File: config.mk
export PLATFORM = asap7
export DESIGN_NAME = mmr_fifo
export DESIGN_NICKNAME = d
export VERILOG_FILES = /design/src/rtl/mmr_fifo.sv
export SDC_FILE = /design/constraint.sdc
export NUM_CORES = 1
export LEC_CHECK = 0
export CAP_MARGIN = 10
export CELL_PAD_IN_SITES_DETAIL_PLACEMENT = 0
export CELL_PAD_IN_SITES_GLOBAL_PLACEMENT = 2
export CORE_ASPECT_RATIO = 1.5
export CORE_MARGIN = 1
export CORE_UTILIZATION = 43
export CORNER = BC
export DETAILED_ROUTE_END_ITERATION = 10
export DONT_BUFFER_PORTS = 1
export PLACE_DENSITY = 0.91
export SYNTH_ARGS = -nofsm -noshare
export SYNTH_HDL_FRONTEND = slang
export SYNTH_SLANG_ARGS = --single-unit
File: constraint.sdc
# times in ps, capacitances in fF
create_clock -name clk -period 385 [get_ports clk]
set_input_delay 57.75 -clock clk [delete_from_list [all_inputs] [get_ports clk]]
set_output_delay 57.75 -clock clk [all_outputs]
set_load 2 [all_outputs]
File: src/rtl/mmr_fifo.sv
// Memory-mapped transmit FIFO: bus writes push entries, a valid/ready consumer drains them.
// A status/control register exposes the fill level and flags, and accepts flush/clear commands.
module mmr_fifo #(
   parameter int unsigned ABITS      = 32,
   parameter int unsigned PBITS      = 32,
   parameter int unsigned DBITS      = 8,
   parameter int unsigned DEPTH_LOG2 = 3,
   parameter logic [ABITS-1:0] ADDR  = '0,
   parameter logic [ABITS-1:0] SADDR = ADDR + ABITS'(1)
) (
   input  logic             clk,
   input  logic             reset_n,
   input  logic             strobe,
   input  logic             rw,
   input  logic [ABITS-1:0] addr,
   input  logic [PBITS-1:0] d_in,
   output logic [PBITS-1:0] d_out,
   output logic [DBITS-1:0] out_data,
   output logic             out_valid,
   input  logic             out_ready
);

   localparam int unsigned DEPTH = 1 << DEPTH_LOG2;
   localparam logic [DEPTH_LOG2:0]   FULL_CNT = {1'b1, {DEPTH_LOG2{1'b0}}};
   localparam logic [DEPTH_LOG2-1:0] PTR_ONE  = (DEPTH_LOG2)'(1);
   localparam logic [DEPTH_LOG2:0]   CNT_ONE  = (DEPTH_LOG2 + 1)'(1);

   logic [DBITS-1:0]      mem [DEPTH];
   logic [DEPTH_LOG2-1:0] rd_ptr_q, rd_ptr_d;
   logic [DEPTH_LOG2-1:0] wr_ptr_q, wr_ptr_d;
   logic [DEPTH_LOG2:0]   count_q, count_d;
   logic                  overflow_q, overflow_d;
   logic [PBITS-1:0]      d_out_q, d_out_d;

   logic             push, pop, full, push_ok, ctrl_wr, flush;
   logic [PBITS-1:0] status;

   assign out_valid = (count_q != '0);
   assign out_data  = mem[rd_ptr_q];
   assign d_out     = d_out_q;

   assign full    = (count_q == FULL_CNT);
   assign push    = strobe & rw & (addr == ADDR);
   assign pop     = out_valid & out_ready;
   // A full FIFO still takes a push when the head leaves in the same cycle.
   assign push_ok = push & (~full | pop);
   assign ctrl_wr = strobe & rw & (addr == SADDR);
   assign flush   = ctrl_wr & d_in[0];

   always_comb begin
      status                 = '0;
      status[DEPTH_LOG2:0]   = count_q;
      status[16]             = ~out_valid;
      status[17]             = full;
      status[18]             = overflow_q;
   end

   always_comb begin
      rd_ptr_d   = rd_ptr_q;
      wr_ptr_d   = wr_ptr_q;
      count_d    = count_q;
      overflow_d = overflow_q;
      d_out_d    = d_out_q;

      // Flush wins over a concurrent pop; that beat is lost to the consumer.
      if (flush) begin
         rd_ptr_d = '0;
         wr_ptr_d = '0;
         count_d  = '0;
      end else begin
         if (push_ok) wr_ptr_d = wr_ptr_q + PTR_ONE;
         if (pop)     rd_ptr_d = rd_ptr_q + PTR_ONE;
         if (push_ok && !pop)      count_d = count_q + CNT_ONE;
         else if (!push_ok && pop) count_d = count_q - CNT_ONE;
      end

      if (push && !push_ok)          overflow_d = 1'b1;
      else if (ctrl_wr && d_in[1])   overflow_d = 1'b0;

      if (strobe && !rw) begin
         if (addr == SADDR)     d_out_d = status;
         else if (addr == ADDR) d_out_d = '0;
      end
   end

   always_ff @(posedge clk or negedge reset_n) begin
      if (!reset_n) begin
         rd_ptr_q   <= '0;
         wr_ptr_q   <= '0;
         count_q    <= '0;
         overflow_q <= 1'b0;
         d_out_q    <= '0;
      end else begin
         rd_ptr_q   <= rd_ptr_d;
         wr_ptr_q   <= wr_ptr_d;
         count_q    <= count_d;
         overflow_q <= overflow_d;
         d_out_q    <= d_out_d;
      end
   end

   // Storage is deliberately left out of reset.
   always_ff @(posedge clk) begin
      if (push_ok) mem[wr_ptr_q] <= d_in[DBITS-1:0];
   end

endmodule

==> results.txt, run 1 <==
- Post-DR wirelength/cell: 1.92 um
- For the worst setup path, the data required time is 327 ps.
* Worst hold slack: 12.4 ps
- Summing internal, switching and leakage power gives 0.924 mW.
* CTS tree: done
* Maximum cell stage delay along the critical path: 52 ps
- The count of nets left with antenna violations once routing finished came out at 0.
- For this run, the total global-route usage over all layers was measured as 7.34%.
* Final critical path time including I/O delays and setup: 294 ps
- Max Clock Freq: 3.40 GHz
- Measured along the x axis, the die boundary spans 11.9 um.
- For the worst-skew pair, the clock arrives at the later sink with an insertion delay of 48 ps.
* Launching element type of the critical path: flop
- Worst Reg-to-Reg Cells: 6
* Number of buffers and inverters on the critical path: 1
- Syn-to-layout area delta: 3.03%
- The layout has 734 filler cells.
- The number of clock buffers added by TritonCTS is 9.
- The longest clock path from root to sink contains 2 buffers.
- The routed design uses 590 um of M3 wire.
* Starting density of the core: 44.1%
- Data on the critical path arrives at its endpoint at 236 ps.
* CTS H-tree depth: 3
* Cell family with the largest share of critical-path delay: flip-flops
- Levels on crit path: 5
- For the pin with the worst max-slew slack, the measured transition is 123 ps.
* Status: complete, no violations
- The first TritonRoute pass finished after 4 iterations.
* Setup fix buffers added after clock tree synthesis: 0
* Core area: 143 um^2
- The die covers 200 um^2.
- Site Rows: 54
- For this run, the post-layout net count is 564.
* Number of instances in the synthesized netlist: 496
- Cells along the critical path: BUFx3 > NAND2x1 > OA211x2 > OR3x1 > OA21x2
- Power per cell area: 14200 nW/um^2
- Final-report hold violation count: 0
- Averaged over all synthesized cells, the footprint is 0.127 um^2.
- Type of the worst setup path: reg2out
- Leakage power summed over all cells: 40.3 nW
- Total negative slack for setup checks: 0 ps
* Ratio of cells with drive above 1 in the final layout: 29.3%
* Final number of max-transition violations: 0
* Slowest CP cell: DFFASRHQNx1_ASAP7_75t_R
- Max capacitance violation total: 0
- After detailed routing, the number of vias per cell comes to 6.58.
- Final antenna diode count: 0
- Total via count after detailed routing: 3994
* Resized Gates After CTS: 0
* Max-slew headroom: 61.7%
* Final worst slack: 90.9 ps
- For this run, the number of Yosys warnings is 1.
* Grt ovf: 0
- Clock-pin slew was measured on the worst setup and hold paths at 19 ps.
- Clock sink total: 82
- Counting instances, the worst hold path has a depth of 1.
- Minimum setup slack after placement: 76.1 ps
* Sequential area share after synthesis: 40.4%
- Final cycle utilization of the critical path: 76.4%
- Gpl congestion: 0.531
* Height of the die: 16.8 um
* Class of the tightest hold or removal check: in2reg
* CP max FO: 40
* Wire length reported by the detailed router: 1.16 mm
- Sort of element at the end of the critical path: output port
- In the routed design, unresolved DRC markers number 0.
* Yosys reg bits: 82
- Detailed placement ended at an HPWL of 828 um.
- During I/O placement, the number of pins put on the boundary was 110.
- Across the VDD grid, the largest voltage drop is 4020 uV.
- Detailed router's first-iteration violation count: 114
* Worst clock skew on the final layout: 3.29 ps
- Via count of the first global-routing pass: 3814
- After synthesis, the share of flip-flops with an asynchronous set or reset is 22.0%.
- The first global-routing pass estimated 1.84 mm of wire.
- Count of input and output buffers: 0
- The root buffer cell chosen for the clock tree is BUFx4_ASAP7_75t_R.
* Prevailing post-synth register cell: DFFHQNx1_ASAP7_75t_R
* Largest net degree at the start of global routing: 41
- Setup repair after global routing missed its margin: no
- Wire segments on M4 add up to 117 um in the final route.
- Setup violations remaining at the end of the flow were counted as 0.
- M2 Wirelength: 428 um
- After synthesis, the netlist uses 31 different library cells.
* Summed instance area of the synthesized netlist: 63.1 um^2
[worst reg2reg max path: cells and delay by family, from the launching register on]
| kind | cells | stage delay, ps |
|---|---|---|
| compound gates | 1 | 18 |
| flops | 1 | 59 |
| simple gates | 5 | 196 |
[metrics by stage]
stage          area, um^2  cells  utilization, %
2_1_floorplan        64.9    537               -
3_3_place_gp         63.1    590            44.0
3_5_place_dp         63.1    590            44.0
4_1_cts              65.0    607            45.4
5_1_grt              65.0    607            45.4
6_report             65.0    607            45.4
[placed cells by master (no fill, tap or decap), types with 2 or more instances in the layout]
| cell type | n |
|---|---|
| OR2x2_ASAP7_75t_R | 13 |
| AND2x2_ASAP7_75t_R | 8 |
| OA21x2_ASAP7_75t_R | 76 |
| AND5x1_ASAP7_75t_R | 3 |
| DFFASRHQNx1_ASAP7_75t_R | 18 |
| NOR3x1_ASAP7_75t_R | 3 |
| INVx3_ASAP7_75t_R | 3 |
| NAND2x1_ASAP7_75t_R | 92 |
| NOR2x1_ASAP7_75t_R | 13 |
| AND4x1_ASAP7_75t_R | 4 |
| AND3x1_ASAP7_75t_R | 5 |
| BUFx3_ASAP7_75t_R | 2 |
| DFFHQNx1_ASAP7_75t_R | 64 |
| OA211x2_ASAP7_75t_R | 25 |
| XNOR2x2_ASAP7_75t_R | 3 |
| TIEHIx1_ASAP7_75t_R | 18 |
| AO21x1_ASAP7_75t_R | 18 |
| TIELOx1_ASAP7_75t_R | 25 |
| OR5x1_ASAP7_75t_R | 5 |
| BUFx2_ASAP7_75t_R | 2 |
| OAI21x1_ASAP7_75t_R | 9 |
| BUFx4_ASAP7_75t_R | 9 |
| BUFx12_ASAP7_75t_R | 3 |
| OR3x1_ASAP7_75t_R | 18 |
| INVx1_ASAP7_75t_R | 47 |
| OR4x1_ASAP7_75t_R | 8 |
[registers in the layout, indices dropped and copies added (netlist names)]
register,flops
count_q,4
d_out,7
mem,64
overflow_q,1
rd_ptr_q,3
wr_ptr_q,3
[logic make-up after synthesis]
family / count (synthesis) / synth area share (%)
compound gates: 131 / 21.9
xor+xnor: 3 / 0.762
fa+ha+maj: 1 / 0.323
buf+inv: 104 / 11.5
flops: 82 / 40.4
other cells: 2 / 0.139
simple gates: 173 / 25.1
[area by class of cell]
| type | instances | area [um^2] | area share (%) |
|---|---|---|---|
| clock inverters | 3 | 0.219 | 0.336 |
| repair buffers | 3 | 0.248 | 0.381 |
| multi-input cells | 308 | 30.3 | 46.6 |
| tie cells | 43 | 1.88 | 2.89 |
| flip-flops and latches | 82 | 25.5 | 39.2 |
| inverters | 47 | 2.06 | 3.16 |
| clock buffers | 13 | 1.69 | 2.60 |
| well taps | 108 | 3.15 | 4.84 |
[report_power, final]
group          leakage, nW  internal [mW]  switching [mW]
clock network         1.56          0.115           0.111
logic                 28.6          0.171           0.176
registers             10.1          0.329          0.0219
total                 40.3          0.615           0.309
[synth_stat cells, types with 3 or more instances]
cell | count | share of area (%)
BUFx6f_ASAP7_75t_R | 4 | 0.92
OA21x2_ASAP7_75t_R | 76 | 12
AND5x1_ASAP7_75t_R | 3 | 0.55
DFFHQNx1_ASAP7_75t_R | 64 | 30
DFFASRHQNx1_ASAP7_75t_R | 18 | 11
AND4x1_ASAP7_75t_R | 4 | 0.65
OR2x2_ASAP7_75t_R | 13 | 1.8
AO21x1_ASAP7_75t_R | 18 | 2.5
AND3x1_ASAP7_75t_R | 5 | 0.69
OR3x1_ASAP7_75t_R | 18 | 2.5
OA211x2_ASAP7_75t_R | 25 | 4.6
NOR2x1_ASAP7_75t_R | 13 | 1.8
NOR3x1_ASAP7_75t_R | 3 | 0.76
OAI21x1_ASAP7_75t_R | 9 | 1.7
OR4x1_ASAP7_75t_R | 8 | 1.3
BUFx2_ASAP7_75t_R | 40 | 4.6
NAND2x1_ASAP7_75t_R | 92 | 13
INVx1_ASAP7_75t_R | 47 | 3.3
XNOR2x2_ASAP7_75t_R | 3 | 0.76
AND2x2_ASAP7_75t_R | 8 | 1.1
OR5x1_ASAP7_75t_R | 5 | 0.92
BUFx3_ASAP7_75t_R | 9 | 1.2
BUFx12f_ASAP7_75t_R | 3 | 1.2
[worst paths after layout]
kind,startpoint,end,slack [ps]
max,rd_ptr_q[0],out_data[2],91
min,d_in[5],mem[1][5],12
max reg2reg,count_q[1],mem[7][6],104
min reg2reg,mem[6][2],mem[6][2],45
max in group asynchronous,reset_n,wr_ptr_q[1],355
min in group asynchronous,reset_n,d_out[1],14
[metal layers]
metal	GRT usage (%)	part of all wire [%]	vias up
M3	15.1	51	198
M6	0	0	0
M4	3.96	10	33
M2	14.8	37	2195
M5	2.05	2.4	0
M7	0	0	-
M1	-	-	1568
[repair_timing]
action,CTS,global route
hold endpoints to repair,18,0
setup endpoints to repair,0,0
hold buffers,1,0
No activity file was read; power rests on OpenSTA's default activity.
==> run 2: changes to the inputs <==
--- a/config.mk
+++ b/config.mk
@@ -10,11 +10,11 @@
 export CELL_PAD_IN_SITES_GLOBAL_PLACEMENT = 2
 export CORE_ASPECT_RATIO = 1.5
 export CORE_MARGIN = 1
-export CORE_UTILIZATION = 43
+export CORE_UTILIZATION = 40
 export CORNER = BC
 export DETAILED_ROUTE_END_ITERATION = 10
 export DONT_BUFFER_PORTS = 1
-export PLACE_DENSITY = 0.91
+export PLACE_DENSITY = 0.85
 export SYNTH_ARGS = -nofsm -noshare
 export SYNTH_HDL_FRONTEND = slang
 export SYNTH_SLANG_ARGS = --single-unit
==> constraint.sdc (replaced) <==
# times in ps, capacitances in fF
create_clock -name clk -period 280 [get_ports clk]
set_input_delay 42 -clock clk [delete_from_list [all_inputs] [get_ports clk]]
set_output_delay 42 -clock clk [all_outputs]
set_load 2 [all_outputs]
==> run 2 against run 1 <==
Against the previous run:
- flip-flop and latch count did not move
- clock power grew 66%
- critical path depth is the same
- utilization shrank 1.8 points
- cell area up 3.3%
- setup slack worse by 79 ps
- hold slack got worse by 3.6 ps
- critical path type unchanged
==> results.txt, run 2 (synthesized netlist as in run 1, its figures left out) <==
* Final antenna diode count: 0 (unchanged)
- Final number of max-transition violations: 0 (unchanged)
- Status: complete, no violations (unchanged)
- Final-report hold violation count: 0 (unchanged)
- The top-level I/O count was 110 (unchanged).
- The peak fanout along the critical path was 17 (was 40).
- The overall overflow remaining after global route is 0 (unchanged).
- The flip-flop count of the largest register, all copies and words added is 64 (unchanged).
- The number of maximum-capacitance violations is 0 (unchanged).
- The CTS tree is done (unchanged).
* Leakage power summed over all cells: 42.6 nW (was 40.3 nW)
- The count of filler cells inserted in the layout is 827 (was 734).
- The peak supply drop came to 8070 uV (was 4020 uV).
- Share of total power in combinational logic: 36.2% (was 37.5%)
- The average routed wire per standard cell is 1.91 um (was 1.92 um).
- The post-layout net count was 582 (was 564).
* Total via count after detailed routing: 4032 (was 3994)
- The power per cell area was 20200 nW/um^2 (was 14200 nW/um^2).
- Setup repair after global routing missed its margin: no (unchanged)
- The die boundary height came to 17.4 um (was 16.8 um).
* Number of buffers on the longest clock path: 2 (unchanged)
- The CTS buffer count came to 9 (unchanged).
- Worst Reg-to-Reg Cells: 7 (was 6)
- The actual slew at the worst max-slew pin is 64.6 ps (was 123 ps).
- The number of detailed-routing iterations run before antenna repair is 2 (was 4).
- Ratio of cells with drive above 1 in the final layout: 31.7% (was 29.3%)
* Minimum setup slack among reg-to-reg paths: 27 ps (was 104 ps)
- CTS H-tree depth: 3 (unchanged)
- Die boundary width: 12.3 um (was 11.9 um)
* Count of input and output buffers: 0 (unchanged)
* Antenna Nets Post-Route: 0 (unchanged)
- The clock share of power came to 27.7% (was 24.5%).
- Via count of the first global-routing pass: 3957 (was 3814)
- The core region area is 154 um^2 (was 143 um^2).
- The type of the most critical hold path was in2async (was in2reg).
- The final weighted congestion in routability-driven placement came to 0.540 (was 0.531).
* Total negative slack for setup checks: 0 ps (unchanged)
- Commonest cells after routing, fill and taps aside: NAND2x1_ASAP7_75t_R (92), OA21x2_ASAP7_75t_R (76), DFFHQNx1_ASAP7_75t_R (64) (unchanged)
* Clock transition at the register clock pins on the worst setup and hold paths after CTS: 21 ps (was 19 ps)
- Cell at the root of the clock tree: BUFx4_ASAP7_75t_R (unchanged)
- The worst path needs 268 ps of the cycle, external delays included.
- Timing would allow up to 3.73 GHz.
* Type of the worst setup path: reg2out (unchanged)
- The quantity of gates resized following cts came to 0 (unchanged).
* Data arrival, critical path: 226 ps (was 236 ps)
- The sequential fraction of design power came to 36.1% (was 37.9%).
- The clock network latency to the later pin of the worst-skew pair was 48 ps (about the same).
- Worst clock skew on the final layout: 3.50 ps (was 3.29 ps)
* Data required, critical path: 238 ps (was 327 ps)
* Wire length reported by the detailed router: 1.20 mm (was 1.16 mm)
- The detailed placer's ending HPWL is 884 um (was 828 um).
- The final-report setup violation count is 0 (unchanged).
- Sort of element at the end of the critical path: output port (unchanged)
- Switching power of the nets: 0.449 mW (was 0.309 mW)
* Site Rows: 56 (was 54)
* Largest net degree at the start of global routing: 21 (was 41)
- The worst slew margin relative to its limit is 79.8% (was 61.7%).
- The net switching fraction of the power was 33.0% (was 33.5%).
* Register with the highest flop count: mem (unchanged)
- The setup fix buffers added after clock tree synthesis is 0 (unchanged).
- Cell Int Power: 0.909 mW (was 0.615 mW)
- Launching element type of the critical path: flop (unchanged)
- The number of DRC violations after detailed routing was 0 (unchanged).
- Average via count per standard cell: 6.41 (was 6.58)
* Most frequent standard cell in the layout excluding fill and tap cells: NAND2x1_ASAP7_75t_R (unchanged)
- Power Total: 1.36 mW (was 0.924 mW)
- Detailed router's first-iteration violation count: 94 (was 114)
- Area of the die: 213 um^2 (was 200 um^2)
- Global-route wire length before repair: 1.89 mm (was 1.84 mm)
- Hold Buf Count CTS: 10 (was 1)
- The final critical path takes up 95.7% of the cycle.
- Starting density of the core: 40.9% (was 44.1%)
- The endpoint of the most critical register-to-register path is mem[3][3] (was mem[7][6]).
- The area added between synthesis and finish was 6.47% (was 3.03%).
- GRT Overall Usage: 6.98% (was 7.34%)
- Clock sink total: 82 (unchanged)
- The startpoint of the lowest-slack register-to-register path was count_q[0] (was count_q[1]).
-- run 2: cell count changes in the layout (fill, tap and decap cells not counted), sizes merged --
cell,change
BUF,+18
-- run 2: worst max-delay path: stages, from the launching register on --
cell and delay (ps):
DFFASRHQNx1_ASAP7_75t_R 64, BUFx3_ASAP7_75t_R 32, NAND2x1_ASAP7_75t_R 8, OA211x2_ASAP7_75t_R 28, OR3x1_ASAP7_75t_R 23, OA21x2_ASAP7_75t_R 16
-- run 2: power groups by stage --
| stage | combinational, mW | sequential, mW | clock [mW] |
|---|---|---|---|
| 2_1_floorplan | 0.457 | 0.488 | 0 |
| 6_report | 0.491 | 0.490 | 0.376 |
| 5_1_grt | 0.515 | 0.492 | 0.392 |
| 4_1_cts | 0.494 | 0.491 | 0.378 |
| 3_5_place_dp | 0.483 | 0.508 | 0 |
| 3_3_place_gp | 0.481 | 0.508 | 0 |
-- run 2: worst max path at each step --
stage	startpoint	to	depth (start not counted)
floorplan	addr[13]	mem[7][7]	9
global route	rd_ptr_q[0]	out_data[4]	4
CTS	rd_ptr_q[0]	out_data[0]	4
finish	rd_ptr_q[0]	out_data[2]	5
detailed placement	addr[13]	mem[5][3]	7
global placement	addr[13]	mem[5][6]	7
-- run 2: final cells by class --
cell class | count | area, um^2 | area share, %
flip-flops and latches | 82 | 25.5 | 37.9
clock buffers | 13 | 2.14 | 3.19
inverters | 47 | 2.06 | 3.06
well taps | 112 | 3.27 | 4.86
multi-input cells | 308 | 30.3 | 45.1
repair buffers | 21 | 1.81 | 2.69
clock inverters | 3 | 0.262 | 0.390
tie cells | 43 | 1.88 | 2.80
-- run 2: metrics by stage --
| step | util, % | instance area, um^2 | std cells | setup WS, ps | hold WS [ps] |
|---|---|---|---|---|---|
| floorplan | - | 64.9 | 537 | 22.7 | 25.1 |
| global placement | 41.5 | 64.1 | 603 | 16.2 | 25.5 |
| detailed placement | 41.5 | 64.1 | 603 | 13.6 | 25.5 |
| CTS | 43.6 | 67.2 | 629 | 11.5 | 9.19 |
| global route | 43.6 | 67.2 | 629 | 2.93 | 8.09 |
| finish | 43.6 | 67.2 | 629 | 11.9 | 8.84 |
-- run 2: per-layer routing --
metal	wire length, um	track usage, %
M2	429	13.4
M3	625	15.2
M4	114	3.11
M5	34	2.21
M6	0	0
M7	0	0
==> run 3: changes to the inputs <==
--- a/config.mk
+++ b/config.mk
@@ -15,6 +15,7 @@
 export DETAILED_ROUTE_END_ITERATION = 10
 export DONT_BUFFER_PORTS = 1
 export PLACE_DENSITY = 0.85
+export SETUP_SLACK_MARGIN = 20.0
 export SYNTH_ARGS = -nofsm -noshare
 export SYNTH_HDL_FRONTEND = slang
 export SYNTH_SLANG_ARGS = --single-unit
==> run 3 against run 2 <==
Against the previous run:
- sequential power decreased by 1%
- die area unchanged
- flip-flop and latch count unchanged
==> results.txt, run 3 (synthesized netlist as in run 1, its figures left out) <==
* Status: complete, no violations (unchanged)
- Total negative slack for setup checks: 0 ps (unchanged)
* Placed cell count: 603 (unchanged)
- Final number of max-transition violations: 0 (unchanged)
* GRT Overall Usage: 6.99% (was 6.98%)
* Clock sink total: 82 (unchanged)
* Clock transition at the register clock pins on the worst setup and hold paths after CTS: 21 ps (about the same)
- The post-layout instance count excluding filler cells is 634 (was 629).
- M4 layer wire length in the routed design: 109 um (was 114 um)
- The final period utilization was 90.9% (was 95.7%).
- The power per cell area is 20400 nW/um^2 (was 20200 nW/um^2).
- Data required, critical path: 238 ps (about the same)
- The register name with the most flops is mem (unchanged).
- The M3 wirelength from detailed routing is 626 um (was 625 um).
- Die boundary width: 12.3 um (unchanged)
* Wire length reported by the detailed router: 1.20 mm (unchanged)
* Area of the die: 213 um^2 (unchanged)
* Post-route standard cell area excluding fillers: 67.7 um^2 (was 67.2 um^2)
- Maximum cell stage delay along the critical path: 56 ps (was 64 ps)
- Number of design rule violations left after detail routing: 0 (unchanged)
- The core occupancy in the finished layout is 43.9% (was 43.6%).
* Total via count after detailed routing: 4019 (was 4032)
- CP max FO: 20 (was 17)
* Ratio of cells with drive above 1 in the final layout: 32.8% (was 31.7%)
* Final worst slack: 25.6 ps (was 11.9 ps)
* Antenna Nets Post-Route: 0 (unchanged)
- Count of input and output buffers: 0 (unchanged)
- Tightest Pin Transition: 64.5 ps (was 64.6 ps)
- The leakage power figure was 43.0 nW (was 42.6 nW).
- The hold violation total from the final report was 0 (unchanged).
* Core area: 154 um^2 (unchanged)
* Minimum setup slack among reg-to-reg paths: 26 ps (was 27 ps)
- Most frequent standard cell in the layout excluding fill and tap cells: NAND2x1_ASAP7_75t_R (unchanged)
- Final antenna diode count: 0 (unchanged)
* Worst hold slack: 8.73 ps (was 8.84 ps)
- The pin count of the biggest net entering global routing was 21 (unchanged).
- The die boundary height was 17.4 um (unchanged).
* Minimum setup slack after placement: 13.6 ps (unchanged)
* Launching element type of the critical path: flop (unchanged)
- Area after DPL: 64.1 um^2 (unchanged)
- The buffer cell driving the clock tree root is BUFx4_ASAP7_75t_R (unchanged).
- Cells along the critical path: BUFx6f > NAND2x1 > OA211x2 > OR3x1 > OA21x2 (was BUFx3 > NAND2x1 > OA211x2 > OR3x1 > OA21x2).
- The area added between synthesis and finish was 7.25% (was 6.47%).
- The number of global-route vias before repair came to 3981 (was 3957).
* Latest clock arrival within the worst-skew pair: 48 ps (about the same)
* Detailed router's first-iteration violation count: 78 (was 94)
- Max Clock Freq: 3.93 GHz (was 3.73 GHz)
- Gpl congestion: 0.540 (unchanged)
* Grt ovf: 0 (unchanged)
- The element type at the critical path end was an output port (unchanged).
- Nets: 587 (was 582)
* Worst clock skew on the final layout: 3.71 ps (was 3.50 ps)
- Number of buffers on the longest clock path: 2 (unchanged)
* Max-slew headroom: 79.8% (about the same)
- Detailed-placement wirelength estimate: 884 um (unchanged)
* CTS tree: done (unchanged)
- Setup repair after global routing missed its margin: yes (was no).
- The number of vias per cell came to 6.34 (was 6.41).
- The number of detailed-routing iterations run before antenna repair came to 2 (unchanged).
* Inserted Clock Buffers: 9 (unchanged)
* Global-route wire length before repair: 1.89 mm (about the same)
* Power Total: 1.38 mW (was 1.36 mW)
* CTS H-tree depth: 3 (unchanged)
- Data arrival, critical path: 212 ps (was 226 ps)
* Site Rows: 56 (unchanged)
- M2 Wirelength: 432 um (was 429 um)
- The peak supply drop came to 8520 uV (was 8070 uV).
* Final critical path time including I/O delays and setup: 254 ps (was 268 ps)
- Type of the worst setup path: reg2out (unchanged)
- Slowest CP cell: DFFASRHQNx1_ASAP7_75t_R (unchanged)
* Flip-flop count of the largest register after layout: 64 (unchanged)
* Starting density of the core: 40.9% (unchanged)
* Commonest cells after routing, fill and taps aside: NAND2x1_ASAP7_75t_R (92), OA21x2_ASAP7_75t_R (76), DFFHQNx1_ASAP7_75t_R (64) (unchanged)
* Final setup violating endpoints: 0 (unchanged)
* Post-DR wirelength/cell: 1.90 um (was 1.91 um)
* Max capacitance violation total: 0 (unchanged)
* Class of the tightest hold or removal check: in2async (unchanged)
- Top-level I/O count: 110 (unchanged)
run 3: changes by cell type in the layout (fill, tap and decap cells not counted):
| cell | previous run | this run |
|---|---|---|
| BUFx4f_ASAP7_75t_R | 1 | 2 |
| INVx1_ASAP7_75t_R | 47 | 45 |
| BUFx3_ASAP7_75t_R | 9 | 13 |
| INVx2_ASAP7_75t_R | 0 | 2 |
run 3: area by class of cell:
cell class	count	area [um^2]
fillers	829	86.6
multi-input cells	308	30.3
flip-flops and latches	82	25.5
well taps	112	3.27
repair buffers	26	2.27
clock buffers	13	2.14
inverters	47	2.08
tie cells	43	1.88
clock inverters	3	0.262
run 3: per-layer routing:
metal,track usage (%),share of wire (%)
M2,13.4,36
M3,15.2,52
M4,3.11,9.1
M5,2.21,2.8
M6,0,0
M7,0,0
run 3: timing repair:
action	in CTS	in global routing
hold buffers	10	0
setup buffers	3	2
gates resized for setup	2	1
gates cloned	0	0
endpoints found under the hold margin	83	0
endpoints found under the setup margin	8	9
run 3: path summary, 6_finish.rpt:
kind / start / cells past startpoint / end
hold reg to reg: mem[6][0] / 2 / mem[6][0]
setup / recovery: rd_ptr_q[0] / 5 / out_data[3]
setup reg to reg: count_q[0] / 7 / mem[3][3]
max in group asynchronous: reset_n / 2 / rd_ptr_q[1]
hold / removal: reset_n / 2 / d_out[1]
min in group clk: d_in[0] / 2 / wr_ptr_q[0]
run 3: critical path: cells and delay by family (launching register included):
kind                   cells  cell delay [ps]
flip-flops                 1               56
buffers and inverters      1               22
AND/OR/NAND/NOR            2               31
AO/OA/AOI/OAI              2               45
run 3: power breakdown:
group | total [mW] | switching (mW) | internal [mW]
logic | 0.521 | 0.257 | 0.264
clock network | 0.376 | 0.165 | 0.211
registers | 0.483 | 0.0320 | 0.451
